## config.mk

```make
export PLATFORM = ihp-sg13g2
export DESIGN_NAME = alu_op_sequencer_flat
export DESIGN_NICKNAME = d
export VERILOG_FILES = /design/src/rtl/alu_op_sequencer_if.sv /design/src/rtl/alu_op_sequencer.sv /design/src/flat_wrapper.sv
export SDC_FILE = /design/constraint.sdc
export NUM_CORES = 1
export LEC_CHECK = 0
export ABC_AREA = 1
export BUFFER_PORTS_ARGS = -buffer_cell sg13g2_buf_1
export CORE_MARGIN = 25
export CORE_UTILIZATION = 45
export DETAILED_ROUTE_END_ITERATION = 10
export HOLD_SLACK_MARGIN = 0.05
export PLACE_DENSITY = 0.72
export SKIP_LAST_GASP = 1
export SYNTH_ARGS = -nofsm -noshare
export SYNTH_HDL_FRONTEND = slang
export SYNTH_SLANG_ARGS = --single-unit
```

## constraint.sdc

```tcl
create_clock -name Clock -period 1.9 [get_ports Clock]
set_input_delay 0.095 -clock Clock [delete_from_list [all_inputs] [get_ports Clock]]
set_output_delay 0.095 -clock Clock [all_outputs]
set_load 0.02 [all_outputs]
```

## src/rtl/alu_op_sequencer_if.sv

```systemverilog
// Request, ALU-drive and response signals of the ALU op sequencer.
// The slave modport is the sequencer side; master is its environment.
interface alu_op_sequencer_if;
  logic        reqValid;
  logic        reqReady;
  logic [2:0]  reqOp;
  logic [31:0] reqSrc1;
  logic [31:0] reqSrc2;
  logic [2:0]  aluCntrl;
  logic [31:0] aluSrc1;
  logic [31:0] aluSrc2;
  logic [63:0] aluOut;
  logic        carryOut;
  logic        rspValid;
  logic        rspReady;
  logic [63:0] rspData;
  logic        rspCarry;
  logic        rspDivZero;
  logic        rspErr;
  logic        busy;

  modport slave (
    input  reqValid, reqOp, reqSrc1, reqSrc2, aluOut, carryOut, rspReady,
    output reqReady, aluCntrl, aluSrc1, aluSrc2, rspValid, rspData,
           rspCarry, rspDivZero, rspErr, busy
  );

  modport master (
    output reqValid, reqOp, reqSrc1, reqSrc2, aluOut, carryOut, rspReady,
    input  reqReady, aluCntrl, aluSrc1, aluSrc2, rspValid, rspData,
           rspCarry, rspDivZero, rspErr, busy
  );
endinterface

```

## src/rtl/alu_op_sequencer.sv

```systemverilog
// Issue stage for the 32-bit ALU: one op at a time, division done here as
// repeated subtraction through the ALU subtract op.
module alu_op_sequencer #(
  parameter int DIV_ITER_LIMIT = 1024
) (
  input logic               Clock,
  input logic               Reset_n,
  alu_op_sequencer_if.slave bus
);

  typedef enum logic [2:0] {
    IDLE, ISSUE, CAPTURE, DIV_CHECK, DIV_SUB, DIV_CAP, RESP
  } state_t;

  localparam logic [2:0] OP_SUB = 3'd1;
  localparam logic [2:0] OP_DIV = 3'd3;

  state_t      state_reg, state_next;
  logic [2:0]  op_reg;
  logic [31:0] src1_reg, src2_reg, rem_reg, quo_reg;
  logic [63:0] rsp_data_reg;
  logic        rsp_carry_reg, rsp_div_zero_reg, rsp_err_reg;
  logic [2:0]  alu_cntrl;
  logic [31:0] alu_src1, alu_src2;
  logic        carry_op;
  logic        at_limit;

  assign carry_op = (op_reg == 3'd0) || (op_reg == 3'd1) ||
                    (op_reg == 3'd4) || (op_reg == 3'd5);
  assign at_limit = (quo_reg == 32'(DIV_ITER_LIMIT));

  always_ff @(posedge Clock or negedge Reset_n) begin
    if (!Reset_n) state_reg <= IDLE;
    else          state_reg <= state_next;
  end

  // ALU inputs are decoded from state so they are valid during the issue
  // cycle itself; the ALU registers them on the edge leaving that state.
  always_comb begin
    state_next = state_reg;
    alu_cntrl  = 3'd0;
    alu_src1   = 32'd0;
    alu_src2   = 32'd0;
    case (state_reg)
      IDLE: begin
        if (bus.reqValid) begin
          if (bus.reqOp != OP_DIV)      state_next = ISSUE;
          else if (bus.reqSrc2 == 32'd0) state_next = RESP;
          else                           state_next = DIV_CHECK;
        end
      end
      ISSUE: begin
        alu_cntrl  = op_reg;
        alu_src1   = src1_reg;
        alu_src2   = src2_reg;
        state_next = CAPTURE;
      end
      CAPTURE: state_next = RESP;
      DIV_CHECK: begin
        if (rem_reg < src2_reg || at_limit) state_next = RESP;
        else                                state_next = DIV_SUB;
      end
      DIV_SUB: begin
        alu_cntrl  = OP_SUB;
        alu_src1   = rem_reg;
        alu_src2   = src2_reg;
        state_next = DIV_CAP;
      end
      DIV_CAP: state_next = DIV_CHECK;
      RESP: begin
        if (bus.rspReady) state_next = IDLE;
      end
      default: state_next = IDLE;
    endcase
  end

  always_ff @(posedge Clock or negedge Reset_n) begin
    if (!Reset_n) begin
      op_reg           <= 3'd0;
      src1_reg         <= 32'd0;
      src2_reg         <= 32'd0;
      rem_reg          <= 32'd0;
      quo_reg          <= 32'd0;
      rsp_data_reg     <= 64'd0;
      rsp_carry_reg    <= 1'b0;
      rsp_div_zero_reg <= 1'b0;
      rsp_err_reg      <= 1'b0;
    end else begin
      case (state_reg)
        IDLE: begin
          if (bus.reqValid) begin
            op_reg           <= bus.reqOp;
            src1_reg         <= bus.reqSrc1;
            src2_reg         <= bus.reqSrc2;
            rsp_carry_reg    <= 1'b0;
            rsp_div_zero_reg <= 1'b0;
            rsp_err_reg      <= 1'b0;
            if (bus.reqOp == OP_DIV) begin
              if (bus.reqSrc2 == 32'd0) begin
                rsp_data_reg     <= {bus.reqSrc1, 32'hFFFF_FFFF};
                rsp_div_zero_reg <= 1'b1;
              end else begin
                rem_reg <= bus.reqSrc1;
                quo_reg <= 32'd0;
              end
            end
          end
        end
        CAPTURE: begin
          rsp_data_reg  <= bus.aluOut;
          rsp_carry_reg <= carry_op ? bus.carryOut : 1'b0;
        end
        DIV_CHECK: begin
          // Limit is tested before any further subtract, so quo stops at it.
          if (rem_reg < src2_reg) begin
            rsp_data_reg <= {rem_reg, quo_reg};
          end else if (at_limit) begin
            rsp_data_reg <= {rem_reg, quo_reg};
            rsp_err_reg  <= 1'b1;
          end
        end
        DIV_CAP: begin
          rem_reg <= bus.aluOut[31:0];
          quo_reg <= quo_reg + 32'd1;
        end
        default: ;
      endcase
    end
  end

  assign bus.reqReady   = (state_reg == IDLE);
  assign bus.rspValid   = (state_reg == RESP);
  assign bus.busy       = (state_reg != IDLE);
  assign bus.aluCntrl   = alu_cntrl;
  assign bus.aluSrc1    = alu_src1;
  assign bus.aluSrc2    = alu_src2;
  assign bus.rspData    = rsp_data_reg;
  assign bus.rspCarry   = rsp_carry_reg;
  assign bus.rspDivZero = rsp_div_zero_reg;
  assign bus.rspErr     = rsp_err_reg;

endmodule
```

## src/flat_wrapper.sv

```systemverilog
// flat-port wrapper written by rule: the top's interface ports become plain ports
module alu_op_sequencer_flat 
#(
  parameter int DIV_ITER_LIMIT = 1024
)
  (Clock, Reset_n, bus_reqValid, bus_reqOp, bus_reqSrc1, bus_reqSrc2, bus_aluOut, bus_carryOut, bus_rspReady, bus_reqReady, bus_aluCntrl, bus_aluSrc1, bus_aluSrc2, bus_rspValid, bus_rspData, bus_rspCarry, bus_rspDivZero, bus_rspErr, bus_busy);
  alu_op_sequencer_if bus_i ();
  input logic Clock;
  input logic Reset_n;
  input wire logic [$bits(bus_i.reqValid)-1:0] bus_reqValid;
  input wire logic [$bits(bus_i.reqOp)-1:0] bus_reqOp;
  input wire logic [$bits(bus_i.reqSrc1)-1:0] bus_reqSrc1;
  input wire logic [$bits(bus_i.reqSrc2)-1:0] bus_reqSrc2;
  input wire logic [$bits(bus_i.aluOut)-1:0] bus_aluOut;
  input wire logic [$bits(bus_i.carryOut)-1:0] bus_carryOut;
  input wire logic [$bits(bus_i.rspReady)-1:0] bus_rspReady;
  output wire logic [$bits(bus_i.reqReady)-1:0] bus_reqReady;
  output wire logic [$bits(bus_i.aluCntrl)-1:0] bus_aluCntrl;
  output wire logic [$bits(bus_i.aluSrc1)-1:0] bus_aluSrc1;
  output wire logic [$bits(bus_i.aluSrc2)-1:0] bus_aluSrc2;
  output wire logic [$bits(bus_i.rspValid)-1:0] bus_rspValid;
  output wire logic [$bits(bus_i.rspData)-1:0] bus_rspData;
  output wire logic [$bits(bus_i.rspCarry)-1:0] bus_rspCarry;
  output wire logic [$bits(bus_i.rspDivZero)-1:0] bus_rspDivZero;
  output wire logic [$bits(bus_i.rspErr)-1:0] bus_rspErr;
  output wire logic [$bits(bus_i.busy)-1:0] bus_busy;
  assign bus_i.reqValid = bus_reqValid;
  assign bus_i.reqOp = bus_reqOp;
  assign bus_i.reqSrc1 = bus_reqSrc1;
  assign bus_i.reqSrc2 = bus_reqSrc2;
  assign bus_i.aluOut = bus_aluOut;
  assign bus_i.carryOut = bus_carryOut;
  assign bus_i.rspReady = bus_rspReady;
  assign bus_reqReady = bus_i.reqReady;
  assign bus_aluCntrl = bus_i.aluCntrl;
  assign bus_aluSrc1 = bus_i.aluSrc1;
  assign bus_aluSrc2 = bus_i.aluSrc2;
  assign bus_rspValid = bus_i.rspValid;
  assign bus_rspData = bus_i.rspData;
  assign bus_rspCarry = bus_i.rspCarry;
  assign bus_rspDivZero = bus_i.rspDivZero;
  assign bus_rspErr = bus_i.rspErr;
  assign bus_busy = bus_i.busy;
  alu_op_sequencer #(.DIV_ITER_LIMIT(DIV_ITER_LIMIT)) u_core (.Clock(Clock), .Reset_n(Reset_n), .bus(bus_i));
endmodule
```

==> results.sh, run 1 <==
export IMPL_synth_seq_cells=201
export IMPL_drive_gt1_share_pct=10.7
export IMPL_wl_metal3_um=27000
export IMPL_wl_metal4_um=3480
export IMPL_max_freq_ghz=0.522
export IMPL_arrival_ns=2.10
export IMPL_power_total_w=0.0222
export IMPL_maxCapViolCount=0
export IMPL_initial_utilization_pct=46.3
export IMPL_portBuffers=272
export IMPL_violations="setup timing"
export IMPL_status="finished, violations left"
export IMPL_cts_tree="built"
export IMPL_drtIter0Drc=838
export IMPL_hold_path_class="in -> reg"
export IMPL_required_ns=2.08
export IMPL_clk_path_buf_depth=3
export IMPL_finalCritPeriodShare_pct=101
export IMPL_cts_max_level=2
export IMPL_syn_inst=1397
export IMPL_largest_reg_flops=64
export IMPL_finClkSkew_ns=0.0126
export IMPL_ir_drop_mv=20.4
export IMPL_dp_hpwl_um=48100
export IMPL_final_util_pct=62.5
export IMPL_synth_nets=1533
export IMPL_drtAntennaViolNets=0
export IMPL_wl_metal2_um=30700
export IMPL_seq_area_frac_synth_pct=50.1
export IMPL_placedInstanceArea_um2=22600
export IMPL_finalMaxSlewViolations=0
export IMPL_power_density_nw_per_um2=836
export IMPL_grt_use_total_pct=11.5
export IMPL_drcViolationCount=0
export IMPL_die_h_um=259
export IMPL_yosys_warnings=1
export IMPL_chipWidth_um=259
export IMPL_worst_slack_ns=-0.0143
export IMPL_path_clk_slew_ns=0.03
export IMPL_place_congestion=0.604
export IMPL_netlist_area_um2=19700
export IMPL_mostFrequentLayoutCells="buf_1, nand2_1, dfrbpq_1, inv_1, o21ai_1"
export IMPL_rsz0062_at_grt="yes"
export IMPL_first_global_vias=11500
export IMPL_hold_path_depth=5
export IMPL_clock_sinks=201
export IMPL_dr_total_vias=11900
export IMPL_syn_to_final_growth_pct=35.1
export IMPL_final_cell_area_um2=26600
export IMPL_cp_max_fo=8
export IMPL_first_pass_iters=5
export IMPL_synthTopCellsByArea="dfrbpq_1, nand2_1, o21ai_1"
export IMPL_vias_per_cell=6.11
export IMPL_cts_made_buffers=31
export IMPL_core_area_um2=42500
export IMPL_core_rowCount=54
export IMPL_taps=0
export IMPL_start_kind="flip-flop"
export IMPL_drv_fanout=0
export IMPL_postRouteWirelength_um=61200
export IMPL_p_leak_nw=1180
export IMPL_yosysTopAreaCellShare_pct=50.1
export IMPL_antenna_found_initial=0
export IMPL_syn_avg_cell_area_um2=14.1
export IMPL_grt_pass1_wl_um=87600
export IMPL_n_antenna_cell=0
export IMPL_period_needed_ns=1.91
export IMPL_slew_headroom_pct=84.7
export IMPL_final_common_cell="buf_1"
export IMPL_wl_per_cell_um=31.5
export IMPL_path_class="reg -> reg"
export IMPL_clk_latency_ns=0.31
export IMPL_setup_viol=22
export IMPL_rrSetupSlack_ns=-0.01
export IMPL_grt_max_degree=9
export IMPL_io_pins=273
export IMPL_holdWs_ns=0.0680
export IMPL_hold_viol=0
export IMPL_endpoint_kind="flip-flop"
export IMPL_synth_cell_types=29
export IMPL_synth_largest_area_cell="dfrbpq_1"
export IMPL_overflow=0
export IMPL_fin_setup_tns_ns=-0.138
export IMPL_fin_nets=2074
export IMPL_r2r_cells=17
export IMPL_cts_root_buf="buf_8"
export IMPL_worstMarginPinSlew_ns=0.384
export IMPL_dieArea_um2=67100
[cell families after synthesis]
group,count (synthesis),synth area share [%]
AO/OA/AOI/OAI,233,11.5
AND/OR/NAND/NOR,688,28.0
flip-flops,201,50.1
buffers and inverters,255,8.70
multiplexers,18,1.66
XOR/XNOR,2,0.148
[layout make-up]
cell class | instances | area (um2)
multi-input cells | 941 | 8400
fillers | 2222 | 16000
repair buffers | 588 | 5870
clock buffers | 34 | 1430
clock inverters | 1 | 5.44
flip-flops and latches | 201 | 9860
inverters | 175 | 1010
[Yosys cell counts (all sizes together)]
library cell	n
xor2	1
xnor2	1
and2	1
nand2	371
nor4	18
a21o	2
a221oi	3
nor2b	12
a21oi	42
nor3	30
dfrbpq	201
nand3	117
mux2	18
inv	175
buf	80
o21ai	119
nor2	119
nand4	17
nand2b	3
a22oi	67
[layer usage]
layer | vias to the layer above | share of wire, % | global-route usage (%)
Metal5 | - | 0 | 0
Metal1 | 5833 | - | -
Metal4 | 0 | 5.7 | 0.352
Metal3 | 490 | 44 | 18.1
Metal2 | 5534 | 50 | 28.8
[worst paths after layout]
kind | endpoint | startpoint
min in group asynchronous | u_core.src2_reg[7] | Reset_n
worst max-delay path | u_core.bus.rspData[35] | u_core.rem_reg[22]
worst min register to register | u_core.bus.rspData[21] | u_core.bus.rspData[21]
max in group asynchronous | u_core.bus.rspData[33] | Reset_n
worst min-delay path | u_core.bus.rspData[48] | bus_aluOut[48]
worst max register to register | u_core.bus.rspData[35] | u_core.rem_reg[22]
[through the flow]
stage,std cells,setup WS (ns)
CTS,1919,-0.0133
detailed placement,1776,-0.286
floorplan,1397,0.410
global placement,1776,-0.301
global route,1940,-0.160
finish,1940,-0.0143
[power breakdown]
part / total, W / internal [W] / switching, W
registers: 0.00925 / 0.00839 / 0.000861
logic: 0.00930 / 0.00380 / 0.00550
clock network: 0.00368 / 0.00240 / 0.00128
total: 0.0222 / 0.0146 / 0.00764
[critical path, stage by stage, from the launching register on]
cell	delay, ns
dfrbpq_2	0.20
inv_4	0.03
a22oi_1	0.09
nand2_1	0.09
nor4_2	0.20
nand4_1	0.18
nor2_1	0.12
nor2_1	0.07
nor2b_1	0.09
nor4_2	0.09
nand2_2	0.04
nand3_1	0.14
nand2_2	0.08
buf_8	0.10
buf_16	0.09
buf_8	0.08
nand2_1	0.05
nand2_1	0.03
[timing repair]
item,CTS,global route
hold buffers,77,1
gates cloned,0,0
setup buffers,31,24
setup endpoints to repair,63,92
pin swaps,7,41
resized for setup,25,106
endpoints found under the hold margin,91,1
No activity file was read; power rests on OpenSTA's default activity.
==> run 2, diff against run 1 <==
TNS_END_PERCENT = 1   (was default)
==> results.sh, run 2 (synthesized netlist as in run 1, its figures left out) <==
export IMPL_portBuffers=272
export IMPL_setup_viol=2
export IMPL_largest_reg_flops=64
export IMPL_cts_root_buf="buf_8"
export IMPL_nFillCells=2271
export IMPL_required_ns=2.08
export IMPL_die_h_um=259
export IMPL_grtUsagemetal4_pct=0.541
export IMPL_mostFrequentLayoutCells="buf_1, nand2_1, dfrbpq_1, inv_1, o21ai_1"
export IMPL_postRouteWirelength_um=60600
export IMPL_antenna_found_initial=0
export IMPL_cts_made_buffers=31
export IMPL_worstHoldStart="bus_aluOut[14]"
export IMPL_ir_drop_mv=18.6
export IMPL_p_seq_share_pct=42.3
export IMPL_cts_max_level=2
export IMPL_chipWidth_um=259
export IMPL_dp_hpwl_um=48100
export IMPL_cts_tree="built"
export IMPL_path_class="reg -> reg"
export IMPL_initial_utilization_pct=46.3
export IMPL_first_global_vias=11600
export IMPL_vias_per_cell=6.12
export IMPL_fin_nets=2054
export IMPL_clockPowerShare_pct=16.9
export IMPL_p_sw_w=0.00747
export IMPL_status="finished, violations left"
export IMPL_globalRoutemetal2Util_pct=28.5
export IMPL_start_kind="flip-flop"
export IMPL_wl_metal3_um=27100
export IMPL_whs_endpoint="u_core.rem_reg[14]"
export IMPL_endpoint_kind="flip-flop"
export IMPL_r2r_cells=17
export IMPL_place_congestion=0.604
export IMPL_clock_sinks=201
export IMPL_maxCapViolCount=0
export IMPL_finalMaxSlewViolations=0
export IMPL_first_pass_iters=5
export IMPL_power_total_w=0.0218
export IMPL_slew_headroom_pct=85.4
export IMPL_violations="setup timing"
export IMPL_hold_path_depth=3
export IMPL_top_usage_layer="Metal2"
export IMPL_hold_path_class="in -> reg"
export IMPL_rrSetupSlack_ns=-0.002
export IMPL_sw_frac_of_total_pct=34.3
export IMPL_dr_total_vias=11800
export IMPL_reg2reg_from="u_core.rem_reg[22]"
export IMPL_p_leak_nw=1200
export IMPL_holdWs_ns=0.0635
export IMPL_syn_to_final_growth_pct=32.5
export IMPL_finClkSkew_ns=0.0132
export IMPL_core_area_um2=42500
export IMPL_worst_r2r_endpoint="u_core.bus.rspData[35]"
export IMPL_clk_latency_ns=0.31
export IMPL_grt_metal3_usage_pct=18.2
export IMPL_drtIter0Drc=829
export IMPL_max_freq_ghz=0.526
export IMPL_drv_fanout=0
export IMPL_period_needed_ns=1.90
export IMPL_worst_slack_ns=-0.00150
export IMPL_core_rowCount=54
export IMPL_wl_metal4_um=3190
export IMPL_wl_per_cell_um=31.6
export IMPL_power_density_nw_per_um2=836
export IMPL_grt_use_total_pct=11.5
export IMPL_hold_viol=0
export IMPL_grt_max_degree=9
export IMPL_placedInstanceArea_um2=22600
export IMPL_grt_pass1_wl_um=87500
export IMPL_share_comb_of_total_power_pct=40.8
export IMPL_final_cell_area_um2=26100
export IMPL_cp_max_fo=8
export IMPL_wl_metal2_um=30400
export IMPL_worstMarginPinSlew_ns=0.366
export IMPL_rsz0062_at_grt="yes"
export IMPL_final_common_cell="buf_1"
export IMPL_clk_path_buf_depth=3
export IMPL_finalCritPeriodShare_pct=100
export IMPL_dieArea_um2=67100
export IMPL_intPower_w=0.0143
export IMPL_place_ws_ns=-0.286
export IMPL_path_clk_slew_ns=0.03
export IMPL_drcViolationCount=0
export IMPL_drtAntennaViolNets=0
export IMPL_arrival_ns=2.08
export IMPL_io_pins=273
export IMPL_overflow=0
export IMPL_drive_gt1_share_pct=8.02
export IMPL_taps=0
export IMPL_n_antenna_cell=0
run 2: repair_timing:
action | CTS | global route
hold buffers | 77 | 1
setup endpoints to repair | 63 | 100
endpoints found under the hold margin | 91 | 1
setup buffers | 23 | 10
gates resized for setup | 10 | 59
pin swaps | 7 | 23
run 2: worst max path at each step:
stage                   startpoint                     end  cells after the start
3_3_place_gp       bus_reqSrc2[27]  u_core.bus.rspData[54]                     14
2_1_floorplan    u_core.quo_reg[0]      u_core.quo_reg[18]                     16
3_5_place_dp       bus_reqSrc2[27]  u_core.bus.rspData[54]                     14
4_1_cts        u_core.src2_reg[30]  u_core.bus.rspData[57]                     16
6_report        u_core.rem_reg[22]  u_core.bus.rspData[35]                     17
5_1_grt        u_core.src2_reg[23]  u_core.bus.rspData[38]                     18
run 2: cell type report:
| type | instances | area (um2) | share of cell area, % |
|---|---|---|---|
| inverter | 175 | 996 | 3.82 |
| clock buffer | 34 | 1430 | 5.50 |
| multi-input combinational | 941 | 8240 | 31.6 |
| timing repair buffer | 568 | 5520 | 21.2 |
| sequential | 201 | 9860 | 37.8 |
| clock inverter | 1 | 5.44 | 0.0209 |
run 2: power groups by stage:
stage	Clock [W]	Sequential [W]	Combinational, W
3_5_place_dp	0	0.00921	0.00790
2_1_floorplan	0	0.00930	0.00460
6_report	0.00367	0.00922	0.00889
4_1_cts	0.00367	0.00918	0.00825
5_1_grt	0.00383	0.00935	0.00974
3_3_place_gp	0	0.00918	0.00773
run 2: critical path, stage by stage, from the launching register on:
cell and delay (ns):
dfrbpq_2 0.20, inv_4 0.03, a22oi_1 0.09, nand2_1 0.09, nor4_2 0.18, nand4_1 0.17, nor2_1 0.12, nor2_1 0.07
nor2b_1 0.10, nor4_2 0.09, nand2_1 0.06, nand3_1 0.15, nand2_2 0.07, buf_8 0.10, buf_16 0.09, buf_16 0.07
nand2_1 0.05, nand2_1 0.04
run 2: stage by stage:
| stage | std cells | util, % | setup TNS (ns) |
|---|---|---|---|
| after CTS | 1911 | 60.1 | -0.701 |
| after floorplan | 1397 | - | 0 |
| after global routing | 1920 | 61.3 | -9.58 |
| after global placement | 1776 | 53.2 | -17.04 |
| after detailed placement | 1776 | 53.2 | -14.83 |
| final | 1920 | 61.3 | -0.00239 |
run 2: routing by layer:
| metal | part of all wire (%) | vias to the layer above |
|---|---|---|
| Metal2 | 50 | 5547 |
| Metal1 | - | 5794 |
| Metal3 | 45 | 416 |
| Metal5 | 0.013 | - |
| Metal4 | 5.3 | 2 |
==> run 3, diff against run 2 <==
ABC_AREA = 0   (was 1)
==> results.sh, run 3 <==
export IMPL_power_density_nw_per_um2=813
export IMPL_max_freq_ghz=0.534
export IMPL_crit_end="u_core.quo_reg[15]"
export IMPL_wl_per_cell_um=33.2
export IMPL_final_util_pct=58.2
export IMPL_synth_largest_area_cell="dfrbpq_1"
export IMPL_synth_seq_cells=201
export IMPL_first_global_vias=10800
export IMPL_dp_hpwl_um=45700
export IMPL_wl_metal4_um=2740
export IMPL_place_congestion=0.599
export IMPL_wl_metal2_um=28400
export IMPL_ys_top_cells_by_count="dfrbpq_1, mux2_1, o21ai_1"
export IMPL_yosys_warnings=1
export IMPL_synth_cell_types=34
export IMPL_overflow=0
export IMPL_required_ns=2.08
export IMPL_placedInstanceArea_um2=22700
export IMPL_r2r_cells=11
export IMPL_finClkSkew_ns=0.00778
export IMPL_finalMaxSlewViolations=0
export IMPL_final_common_cell="buf_1"
export IMPL_rrSetupSlack_ns=0.05
export IMPL_grt_use_total_pct=10.6
export IMPL_core_area_um2=43700
export IMPL_netlist_area_um2=20100
export IMPL_fin_cells=1710
export IMPL_postRouteWirelength_um=56800
export IMPL_cts_root_buf="buf_8"
export IMPL_antenna_found_initial=0
export IMPL_io_pins=273
export IMPL_dr_total_vias=10700
export IMPL_path_class="in -> reg"
export IMPL_mostFrequentLayoutCells="buf_1, dfrbpq_1, mux2_1, o21ai_1, inv_1"
export IMPL_cp_max_fo=6
export IMPL_largest_reg_flops=64
export IMPL_core_rowCount=55
export IMPL_vias_per_cell=6.28
export IMPL_drv_fanout=0
export IMPL_syn_to_final_growth_pct=26.9
export IMPL_syn_avg_cell_area_um2=16.6
export IMPL_dpl_cell_count=1595
export IMPL_chipWidth_um=261
export IMPL_finalCritPeriodShare_pct=98.6
export IMPL_cts_made_buffers=31
export IMPL_drtAntennaViolNets=0
export IMPL_arrival_ns=2.06
export IMPL_taps=0
export IMPL_p_leak_nw=1320
export IMPL_worst_r2r_endpoint="u_core.bus.rspData[7]"
export IMPL_drcViolationCount=0
export IMPL_setup_viol=0
export IMPL_first_pass_iters=5
export IMPL_ir_drop_mv=21.9
export IMPL_startpoint="bus_reqSrc2[8]"
export IMPL_clk_latency_ns=0.31
export IMPL_syn_inst=1206
export IMPL_path_clk_slew_ns=0.03
export IMPL_clock_sinks=201
export IMPL_drtIter0Drc=833
export IMPL_start_kind="input pin"
export IMPL_reg2reg_from="u_core.rem_reg[21]"
export IMPL_grt_max_degree=9
export IMPL_synthTopCellsByArea="dfrbpq_1, mux2_1, o21ai_1"
export IMPL_nFillCells=2279
export IMPL_cts_tree="built"
export IMPL_cts_max_level=2
export IMPL_holdWs_ns=0.0709
export IMPL_grt_pass1_wl_um=82800
export IMPL_slew_headroom_pct=82.2
export IMPL_period_needed_ns=1.87
export IMPL_portBuffers=272
export IMPL_dieArea_um2=68200
export IMPL_endpoint_kind="flip-flop"
export IMPL_maxCapViolCount=0
export IMPL_initial_utilization_pct=45.9
export IMPL_yosysTopAreaCellShare_pct=49.1
export IMPL_synthFlopType="dfrbpq_1"
export IMPL_synth_nets=1342
export IMPL_n_antenna_cell=0
export IMPL_seq_area_frac_synth_pct=49.1
export IMPL_synth_most_common_cell="dfrbpq_1"
export IMPL_worstMarginPinSlew_ns=0.447
export IMPL_clk_path_buf_depth=3
export IMPL_wl_metal3_um=25600
export IMPL_status="complete, no violations"
export IMPL_hold_viol=0
export IMPL_drive_gt1_share_pct=4.44
export IMPL_fin_nets=1844
export IMPL_die_h_um=261
export IMPL_final_cell_area_um2=25500
export IMPL_power_total_w=0.0207
export IMPL_hold_path_class="in -> reg"
export IMPL_rsz0062_at_grt="yes"
run 3: worst min-delay path by stage:
stage | slack [ns] | start | depth (start not counted) | endpoint
finish | 0.07 | bus_aluOut[14] | 3 | u_core.rem_reg[14]
floorplan | 0.19 | Reset_n | 0 | u_core.bus.rspCarry
detailed placement | 0.27 | u_core.bus.rspErr | 2 | u_core.bus.rspErr
CTS | 0.05 | bus_aluOut[14] | 3 | u_core.rem_reg[14]
global route | 0.07 | bus_aluOut[7] | 3 | u_core.rem_reg[7]
global placement | 0.27 | u_core.bus.rspErr | 2 | u_core.bus.rspErr
run 3: where the power goes:
| part | internal, W | switching, W | total (W) |
|---|---|---|---|
| clock network | 0.00240 | 0.00127 | 0.00367 |
| logic | 0.00334 | 0.00465 | 0.00800 |
| registers | 0.00823 | 0.000786 | 0.00902 |
run 3: critical path, stage by stage:
cell	delay, ns
dlygate4sd3_1	0.38
buf_1	0.10
nor4_1	0.23
buf_1	0.15
nand4_1	0.14
buf_1	0.10
o21ai_1	0.09
a21o_1	0.22
buf_1	0.19
nor2_1	0.13
nand3_1	0.08
xor2_1	0.11
nor2_1	0.04
run 3: repair_timing:
action	CTS	global route
pin swaps	0	1
setup buffers	0	4
resized for setup	1	6
endpoints found under the setup margin	46	147
hold buffers	75	1
hold endpoints to repair	91	1
run 3: cell families (layout without fill, tap and decap cells):
| logic type | count (synthesis) | count (layout) | synth area share (%) |
|---|---|---|---|
| flip-flops | 201 | 201 | 49.1 |
| AND/OR/NAND/NOR | 360 | 360 | 15.4 |
| multiplexers | 131 | 131 | 11.9 |
| buffers and inverters | 217 | 721 | 8.47 |
| AO/OA/AOI/OAI | 269 | 269 | 13.2 |
| XOR/XNOR | 28 | 28 | 2.03 |
run 3: area by class of cell:
class                      instances  area, um2  area share [%]
sequential                       201       9850            38.7
multi-input combinational        788       8530            33.5
timing repair buffer             572       5020            19.7
clock buffer                      34       1430            5.63
inverter                         114        621            2.44
clock inverter                     1       5.44          0.0214
run 3: stage by stage:
step	TNS (ns)	setup WS, ns
floorplan	0	0.208
global placement	-1.17	-0.0645
detailed placement	-3.72	-0.162
CTS	-1.25	-0.105
global route	-4.10	-0.106
finish	0	0.0263
run 3: metal layers:
metal   share of wire [%]  up-vias  GRT usage (%)
Metal1                  -     5267              -
Metal5              0.032        -              0
Metal2                 50     5084           25.9
Metal3                 45      391           17.2
Metal4                4.8        5          0.353
